===== src/rtl/nes_bus_pkg.sv =====
// Shared NES bus definitions: DMA sequencer states and the fixed register addresses
// used by the DMA arbiter, the address decoder and the PPU register block.
package nes_bus_pkg;

  localparam logic [15:0] DmaRegAddr  = 16'h4014;
  localparam logic [15:0] OamDataAddr = 16'h2004;

  typedef enum logic [2:0] {
    StIdle,
    StHalt,
    StAlign,
    StRead,
    StWrite
  } dma_state_e;

endpackage


===== src/rtl/oam_dma_arbiter.sv =====
// Sprite DMA arbiter: a CPU write to the DMA register stalls the CPU, then copies one
// source page into the PPU OAM data port with alternating read/write bus cycles.
module oam_dma_arbiter
  import nes_bus_pkg::*;
#(
  parameter logic [15:0] DMA_REG_ADDR  = DmaRegAddr,
  parameter logic [15:0] OAM_DATA_ADDR = OamDataAddr,
  parameter int unsigned XFER_LEN      = 256
) (
  input  logic        clk_ph1,
  input  logic        rst,
  input  logic [15:0] cpu_addr,
  input  logic [7:0]  cpu_dout,
  input  logic        cpu_r_nw,
  output logic [7:0]  cpu_din,
  output logic        cpu_rdy,
  output logic [15:0] bus_addr,
  output logic [7:0]  bus_dout,
  output logic        bus_r_nw,
  input  logic [7:0]  bus_din,
  output logic        dma_active
);

  localparam logic [7:0] LastIdx = 8'(XFER_LEN - 1);

  dma_state_e state_q, state_d;
  logic       get_q, get_d;
  logic [7:0] page_q, page_d;
  logic [7:0] idx_q, idx_d;
  logic [7:0] data_q, data_d;

  always_ff @(posedge clk_ph1 or negedge rst) begin
    if (!rst) begin
      state_q <= StIdle;
      get_q   <= 1'b0;
      page_q  <= 8'h00;
      idx_q   <= 8'h00;
      data_q  <= 8'h00;
    end else begin
      state_q <= state_d;
      get_q   <= get_d;
      page_q  <= page_d;
      idx_q   <= idx_d;
      data_q  <= data_d;
    end
  end

  always_comb begin
    state_d = state_q;
    get_d   = ~get_q;
    page_d  = page_q;
    idx_d   = idx_q;
    data_d  = data_q;
    unique case (state_q)
      StIdle: begin
        if (cpu_addr == DMA_REG_ADDR && !cpu_r_nw) begin
          page_d  = cpu_dout;
          idx_d   = 8'h00;
          state_d = StHalt;
        end
      end
      StHalt: begin
        // The CPU only honours RDY on reads; reads must land on get=1 slots.
        if (cpu_r_nw) state_d = get_d ? StRead : StAlign;
      end
      StAlign: state_d = StRead;
      StRead: begin
        data_d  = bus_din;
        state_d = StWrite;
      end
      StWrite: begin
        idx_d   = idx_q + 8'd1;
        state_d = (idx_q == LastIdx) ? StIdle : StRead;
      end
      default: state_d = StIdle;
    endcase
  end

  always_comb begin
    bus_addr = cpu_addr;
    bus_dout = cpu_dout;
    bus_r_nw = cpu_r_nw;
    unique case (state_q)
      StAlign: bus_r_nw = 1'b1;
      StRead: begin
        bus_addr = {page_q, idx_q};
        bus_r_nw = 1'b1;
      end
      StWrite: begin
        bus_addr = OAM_DATA_ADDR;
        bus_dout = data_q;
        bus_r_nw = 1'b0;
      end
      default: ;
    endcase
  end

  assign cpu_din    = bus_din;
  assign cpu_rdy    = (state_q == StIdle);
  assign dma_active = (state_q == StAlign) || (state_q == StRead) || (state_q == StWrite);

endmodule


===== config.mk =====
export PLATFORM = ihp-sg13g2
export DESIGN_NAME = oam_dma_arbiter
export DESIGN_NICKNAME = d
export VERILOG_FILES = /design/src/rtl/nes_bus_pkg.sv /design/src/rtl/oam_dma_arbiter.sv
export SDC_FILE = /design/constraint.sdc
export NUM_CORES = 1
export LEC_CHECK = 0
export CAP_MARGIN = 20
export CORE_MARGIN = 20
export CORE_UTILIZATION = 50
export CTS_BUF_LIST = sg13g2_buf_4
export DETAILED_ROUTE_END_ITERATION = 6
export DONT_BUFFER_PORTS = 1
export HOLD_SLACK_MARGIN = 0.08
export PLACE_DENSITY_LB_ADDON = 0.15
export SYNTH_ARGS = -nofsm -noshare
export SYNTH_HDL_FRONTEND = slang
export SYNTH_SLANG_ARGS = --single-unit

===== constraint.sdc =====
create_clock -name clk_ph1 -period 2.8 [get_ports clk_ph1]
set_input_delay 0 -clock clk_ph1 [delete_from_list [all_inputs] [get_ports clk_ph1]]
set_output_delay 0 -clock clk_ph1 [all_outputs]
set_load 0.1 [all_outputs]

==> reports/qor_table.md, run 1 <==
| Item | Reported |
| --- | --- |
| Pwr Total | 0.00162 W |
| Synthesized area per cell | 16.6 um^2 |
| Die area | 13700 um^2 |
| Post-synthesis instance area | 2980 um^2 |
| Setup CP Type | reg2out |
| Post-synth top area share | 46.1% |
| Placer's final routability congestion estimate | 0.553 |
| Actual transition at the worst max-transition pin | 0.892 ns |
| Share of cells above drive strength 1 | 5.88% |
| FF-to-FF path depth | 5 |
| Pins over their fanout limit | 0 |
| Maximum level of the CTS H-tree | 2 |
| Fin cells | 204 |
| Number of library cell types mapped by synthesis | 24 |
| Min-Delay Endpoint | idx_q[0] |
| Total CTS buffers | 5 |
| Synthesized instance count | 179 |
| Total setup violations reported at the end of the flow | 0 |
| Drt first pass iters | 4 |
| Data arrival time of the critical path | 1.66 ns |
| Minimum period implied by the final worst setup slack | 1.66 ns |
| Combined flip-flop and latch cell area | 1370 um^2 |
| Outcome | completed |
| Library cell occupying the most area in the post-synthesis netlist | sg13g2_dfrbpq_1 |
| Via density per instance | 6.49 |
| Maximum number of pins on one net before global-route repair | 29 |
| Global-route usage over all layers | 6.61% |
| Number of synthesized register bits | 28 |
| Number of nets in the layout | 241 |
| Largest cells by area after synthesis | sg13g2_dfrbpq_1 (46%), sg13g2_mux2_1 (15%), sg13g2_a22oi_1 (6.6%) |
| Number of vias in the routed layout | 1323 |
| Initial core utilization | 53.9% |
| Placed wire-length estimate | 4.91 mm |
| Maximum fanout count along the critical path | 8 |
| Number of placed instances with taps included | 176 |
| Synth Net Count | 214 |
| Floorplan row count | 19 |
| Number of buffers on the longest clock path | 2 |
| R2R Setup Slk | 1.42 ns |
| Number of antenna violations at the first check in global routing | 0 |
| CP Data Required Time | 2.80 ns |
| Top achievable clock speed | 604 MHz |
| Number of stages on the worst hold path | 4 |
| Yosys warning total | 1 |
| Worst slew slack as a fraction of its limit | 64.4% |
| Proportion of synthesized area in mux cells | 16.7% |
| Critical path's slowest cell | sg13g2_inv_1 |
| Placed standard-cell area | 2940 um^2 |
| CTS tree | built |
| Clock root cell | sg13g2_buf_4 |
| Worst hold start | cpu_addr[1] |
| Share of synthesized cell area in and, or, nand and nor gates | 16.2% |
| Layout Cell Area excl Fill | 3350 um^2 |
| Synthesis-to-finish area growth | 12.6% |
| Max-cap violations | 0 |
| Aggregate routed wire length | 6.60 mm |
| Number of gates resized after cts | 0 |
| Post-route ant nets | 0 |
| Worst flop-to-flop path startpoint | state_q[0] |
| Drt drc | 0 |
| Number of global-route vias before repair | 1345 |
| Power density over the cells | 484 nW/um^2 |
| Xor/xnor cell area share of the yosys netlist | 1.46% |
| Clock latency at the later pin of the worst-skew pair | 0.20 ns |
| Clock Sinks | 28 |
| Final period util | 59.1% |
| Floorplan die height | 117 um |
| Number of DRC markers in iteration 0 | 99 |
| Final-layout setup total negative slack | 0 ns |
| Cell types with the highest counts after synthesis | sg13g2_dfrbpq_1 (28), sg13g2_inv_1 (25), sg13g2_mux2_1 (24), sg13g2_a22oi_1 (18), sg13g2_buf_1 (15) |
| Static Leak | 157 nW |
| First-pass GRT wire length | 9.84 mm |
| CTS clk-pin slew, worst paths | 0.05 ns |
| Library cell with the highest instance count after synthesis | sg13g2_dfrbpq_1 |
| Number of pins exceeding their max-slew limit in the final report | 0 |
| Type of destination of the critical path | primary output |
| Width of the die | 117 um |
| Multi-input combinational cell area | 1340 um^2 |
| Most frequent cell on the critical path | sg13g2_buf_1 |
| Routed length per instance | 32.4 um |
| End of the worst register-to-register path | page_q[4] |
| Core region area | 5520 um^2 |
| Peak per-stage delay on the critical path | 0.34 ns |
| Total congestion overflow after global routing | 0 |
| Dominant combinational cell family by area after synthesis | multiplexers |
| Setup repair after global routing missed its margin | no |
| CP cell instances | nand2b_1 > nor2_1 > buf_1 > buf_1 > a22oi_1 > inv_1 |
| Count of filler cells inserted in the layout | 280 |
| Most used flip-flop cell after synthesis | sg13g2_dfrbpq_1 |
| Complex-gate fraction of the synthesized area | 10.5% |
| Hold violation count in the final report | 0 |
| Antenna diode count | 0 |
| Worst IR drop on VDD | 4.77 mV |
| Crit path launch type | flip-flop |
| Number of I/O pins | 70 |
| Skew final | 0.00349 ns |
| Kind of path behind the tightest hold check | in2reg |
| Tapcell Cnt | 0 |
| # port buffers | 0 |
| Part of the Yosys area used for sequential elements | 46.1% |
-- cell families after synthesis --
logic type	after synthesis
simple gates	49
buf+inv	41
compound gates	31
flops	28
mux	27
xor+xnor	3
-- stage by stage --
step	hold slack (ns)	util, %	worst slack (ns)
floorplan	0.0970	-	1.44
global placement	0.000409	53.3	1.38
detailed placement	0.000409	53.3	1.37
CTS	0.105	60.2	1.17
global route	0.118	60.7	1.02
finish	0.107	60.7	1.14
-- per-layer routing --
metal / vias up / global-route usage, % / routed length, um / share of wire (%)
Metal5: - / 0 / 0 / 0
Metal4: 0 / 0 / 99 / 1.5
Metal3: 20 / 9.96 / 2870 / 43
Metal2: 618 / 17.5 / 3630 / 55
Metal1: 685 / - / - / -
-- state kept, by name (all words and copies together) (netlist names) --
register	cells
data_q	8
get_q	1
idx_q	8
page_q	8
state_q	3
-- power by group --
group	switching, W	internal, W	total, W
Clock	0.0000794	0.0000661	0.000146
Sequential	0.0000540	0.000669	0.000723
Combinational	0.000589	0.000165	0.000754
Total	0.000723	0.000900	0.00162
-- repair_timing --
action,in CTS,in global routing
hold buffers,19,0
setup endpoints to repair,0,0
setup buffers,0,0
endpoints found under the hold margin,56,0
-- layout by cell type (no fill, tap or decap), types with 3 or more instances in the layout --
| master | n |
|---|---|
| sg13g2_mux2_1 | 24 |
| sg13g2_buf_4 | 5 |
| sg13g2_dfrbpq_1 | 28 |
| sg13g2_nor2b_1 | 3 |
| sg13g2_and4_1 | 3 |
| sg13g2_dlygate4sd3_1 | 19 |
| sg13g2_and2_1 | 3 |
| sg13g2_nand4_1 | 3 |
| sg13g2_nand2_1 | 7 |
| sg13g2_nand3_1 | 8 |
| sg13g2_nand2b_1 | 5 |
| sg13g2_nor4_2 | 3 |
| sg13g2_o21ai_1 | 11 |
| sg13g2_a22oi_1 | 18 |
| sg13g2_nor2_1 | 10 |
| sg13g2_buf_1 | 17 |
| sg13g2_inv_1 | 25 |
| sg13g2_mux2_2 | 3 |
-- worst max-delay path by stage --
| stage | startpoint | endpoint |
|---|---|---|
| final | state_q[2] | bus_addr[12] |
| after global routing | state_q[2] | bus_addr[12] |
| after CTS | state_q[2] | bus_addr[12] |
| after detailed placement | cpu_addr[9] | page_q[4] |
| after global placement | cpu_addr[4] | page_q[7] |
| after floorplan | state_q[1] | bus_addr[13] |
-- cell type report --
class	count	share of cell area (%)
inverters	25	4.06
multi-input cells	110	39.9
clock buffers	5	2.17
repair buffers	36	12.9
flip-flops and latches	28	41.0
-- critical path: cells and delay by family (launching register included) --
| kind | cells | cell delay [ns] |
|---|---|---|
| buffers and inverters | 3 | 0.78 |
| and+or+nand+nor | 2 | 0.31 |
| DFF | 1 | 0.24 |
| AOI/OAI and AO/OA | 1 | 0.13 |
(Power assumes the default switching activity.)
==> run 2: changes to the inputs <==
==> constraint.sdc (replaced) <==
create_clock -name clk_ph1 -period 1.4 [get_ports clk_ph1]
set_input_delay 0 -clock clk_ph1 [delete_from_list [all_inputs] [get_ports clk_ph1]]
set_output_delay 0 -clock clk_ph1 [all_outputs]
set_load 0.1 [all_outputs]
==> run 2 against run 1 <==
Clock-buffer cell count did not move. Worst hold slack got worse by 0.011 ns. Die area stayed put. Final area rose by 17%. Combinational power rose to 2.5 times the previous value. Register-to-register slack worse by 1.2 ns. Non-clock buffer count grew 29. Core utilization up 11 points. Via count increased by 14%. Sequential power grew 99%. Setup slack got worse by 1.1 ns.
==> reports/qor_table.md, run 2 (synthesis gave the netlist of run 1 again) <==
| Item | Reported |
| --- | --- |
| Number of global-route vias before repair | 1508 |
| Worst slew slack as a fraction of its limit | 81.7% |
| Setup crit end | bus_addr[9] |
| Total congestion overflow after global routing | 0 |
| Via density per instance | 6.47 |
| Total CTS buffers | 5 |
| Placed standard-cell area | 3510 um^2 |
| FF-to-FF path depth | 5 |
| Data arrival time of the critical path | 1.31 ns |
| Commonest cells after routing, fill and taps aside | sg13g2_dfrbpq_1 (28), sg13g2_inv_1 (25), sg13g2_mux2_1 (24) |
| Final period util | 93.8% |
| Maximum fanout count along the critical path | 7 |
| # port buffers | 0 |
| Number of vias in the routed layout | 1507 |
| Peak per-stage delay on the critical path | 0.25 ns |
| Critical path's slowest cell | sg13g2_dfrbpq_1 |
| Drt drc | 0 |
| Beginning of the critical path | state_q[2] |
| Antenna diode count | 0 |
| Clock Sinks | 28 |
| CP Data Required Time | 1.40 ns |
| Static Leak | 133 nW |
| End of the worst register-to-register path | page_q[3] |
| Number of antenna violations at the first check in global routing | 0 |
| Buf/Inv on CP | 3 |
| Floorplan die height | 117 um |
| Share of cells above drive strength 1 | 17.2% |
| Utilization after layout | 71.3% |
| Clock latency at the later pin of the worst-skew pair | 0.20 ns |
| Setup fix buffers added after clock tree synthesis | 0 |
| Maximum number of pins on one net before global-route repair | 29 |
| Power density over the cells | 931 nW/um^2 |
| Placed wire-length estimate | 5.44 mm |
| Clock root cell | sg13g2_buf_4 |
| Crit path launch type | flip-flop |
| Maximum level of the CTS H-tree | 2 |
| CTS clk-pin slew, worst paths | 0.05 ns |
| CTS tree | built |
| Registers with the most flip-flops | data_q x8, idx_q x8, page_q x8 |
| Max-cap violations | 0 |
| CP cell instances | nand2b_1 > nor2_1 > buf_1 > a22oi_1 > inv_1 > buf_8 |
| Minimum period implied by the final worst setup slack | 1.31 ns |
| Number of gates on the worst path with buffers counted | 6 |
| Core region area | 5520 um^2 |
| Most common library cell in the layout ignoring fill and taps | sg13g2_dfrbpq_1 |
| Synthesis-to-finish area growth | 32.1% |
| Skew final | 0.00238 ns |
| Final-layout setup total negative slack | 0 ns |
| Type of destination of the critical path | primary output |
| Die area | 13700 um^2 |
| Setup repair after global routing missed its margin | no |
| Worst IR drop on VDD | 8.56 mV |
| R2R Setup Slk | 0.26 ns |
| Global-route usage over all layers | 7.22% |
| Width of the die | 117 um |
| Dominant delay contributor by cell family on the critical path | buffers and inverters |
| Tapcell Cnt | 0 |
| Top achievable clock speed | 762 MHz |
| Number of I/O pins | 70 |
| Outcome | completed |
| Hold violation count in the final report | 0 |
| Aggregate routed wire length | 7.32 mm |
| Drt first pass iters | 4 |
| Floorplan row count | 19 |
| Post-route ant nets | 0 |
| Setup CP Type | reg2out |
| Worst flop-to-flop path startpoint | state_q[0] |
| Number of nets in the layout | 270 |
| Kind of path behind the tightest hold check | in2reg |
| Pins over their fanout limit | 0 |
| Number of pins exceeding their max-slew limit in the final report | 0 |
| Routed length per instance | 31.4 um |
| Actual transition at the worst max-transition pin | 0.459 ns |
| Number of DRC markers in iteration 0 | 58 |
| Total setup violations reported at the end of the flow | 0 |
| Layout Cell Area excl Fill | 3930 um^2 |
| Initial core utilization | 53.9% |
| Placer's final routability congestion estimate | 0.552 |
| Number of buffers on the longest clock path | 2 |
| First-pass GRT wire length | 11.0 mm |
==> run 2: changes by cell type in the layout (fill, tap and decap cells not counted) <==
cell	previous run	this run
sg13g2_buf_2	0	4
sg13g2_buf_1	17	18
sg13g2_buf_4	5	8
sg13g2_buf_8	0	21
==> run 2: how the worst min path moves through the flow <==
| stage | slack, ns | end | cells after the start | from |
|---|---|---|---|---|
| floorplan | 0.1 | data_q[0] | 0 | rst |
| global placement | 0.0004 | cpu_din[3] | 0 | bus_din[3] |
| detailed placement | 0.0004 | cpu_din[5] | 0 | bus_din[5] |
| CTS | 0.09 | idx_q[0] | 4 | cpu_addr[1] |
| global route | 0.1 | idx_q[0] | 4 | cpu_addr[1] |
| finish | 0.1 | idx_q[0] | 4 | cpu_addr[1] |
==> run 2: timing repair <==
item / CTS / global route
hold buffers: 19 / 0
endpoints found under the setup margin: 0 / 1
hold endpoints to repair: 57 / 0
resized for setup: 0 / 1
==> run 2: layout make-up <==
cell class / count / area [um^2]
Inverter: 25 / 136
Fill cell: 248 / 1580
Clock buffer: 5 / 72.6
Sequential cell: 28 / 1370
Multi-Input combinational cell: 110 / 1340
Timing Repair Buffer: 65 / 1020
==> run 2: where the power goes <==
group	internal [W]	switching, W
registers	0.00134	0.000106
clock network	0.000132	0.000162
logic	0.000664	0.00126
total	0.00213	0.00153
==> run 2: through the flow <==
step | cells | total power [W] | hold slack (ns) | setup WS (ns)
6_report | 233 | 0.00366 | 0.0960 | 0.0871
2_1_floorplan | 179 | 0.00273 | 0.0970 | 0.0371
4_1_cts | 228 | 0.00367 | 0.0853 | 0.0658
3_5_place_dp | 204 | 0.00329 | 0.000411 | 0.255
5_1_grt | 233 | 0.00379 | 0.0953 | 0.00157
3_3_place_gp | 204 | 0.00325 | 0.000418 | 0.295
==> run 2: worst min-delay path, stage by stage <==
cell and delay, ns:
sg13g2_nor2b_1 0.02, sg13g2_nand4_1 0.10, sg13g2_o21ai_1 0.08, sg13g2_nand2_1 0.03
==> run 2: per-layer routing <==
| metal | track usage, % | up-vias | wire (um) | part of all wire (%) |
|---|---|---|---|---|
| Metal2 | 19.4 | 701 | 4040 | 55 |
| Metal5 | 0 | - | 11 | 0.15 |
| Metal3 | 10.6 | 58 | 2970 | 41 |
| Metal1 | - | 746 | - | - |
| Metal4 | 0 | 2 | 299 | 4.1 |
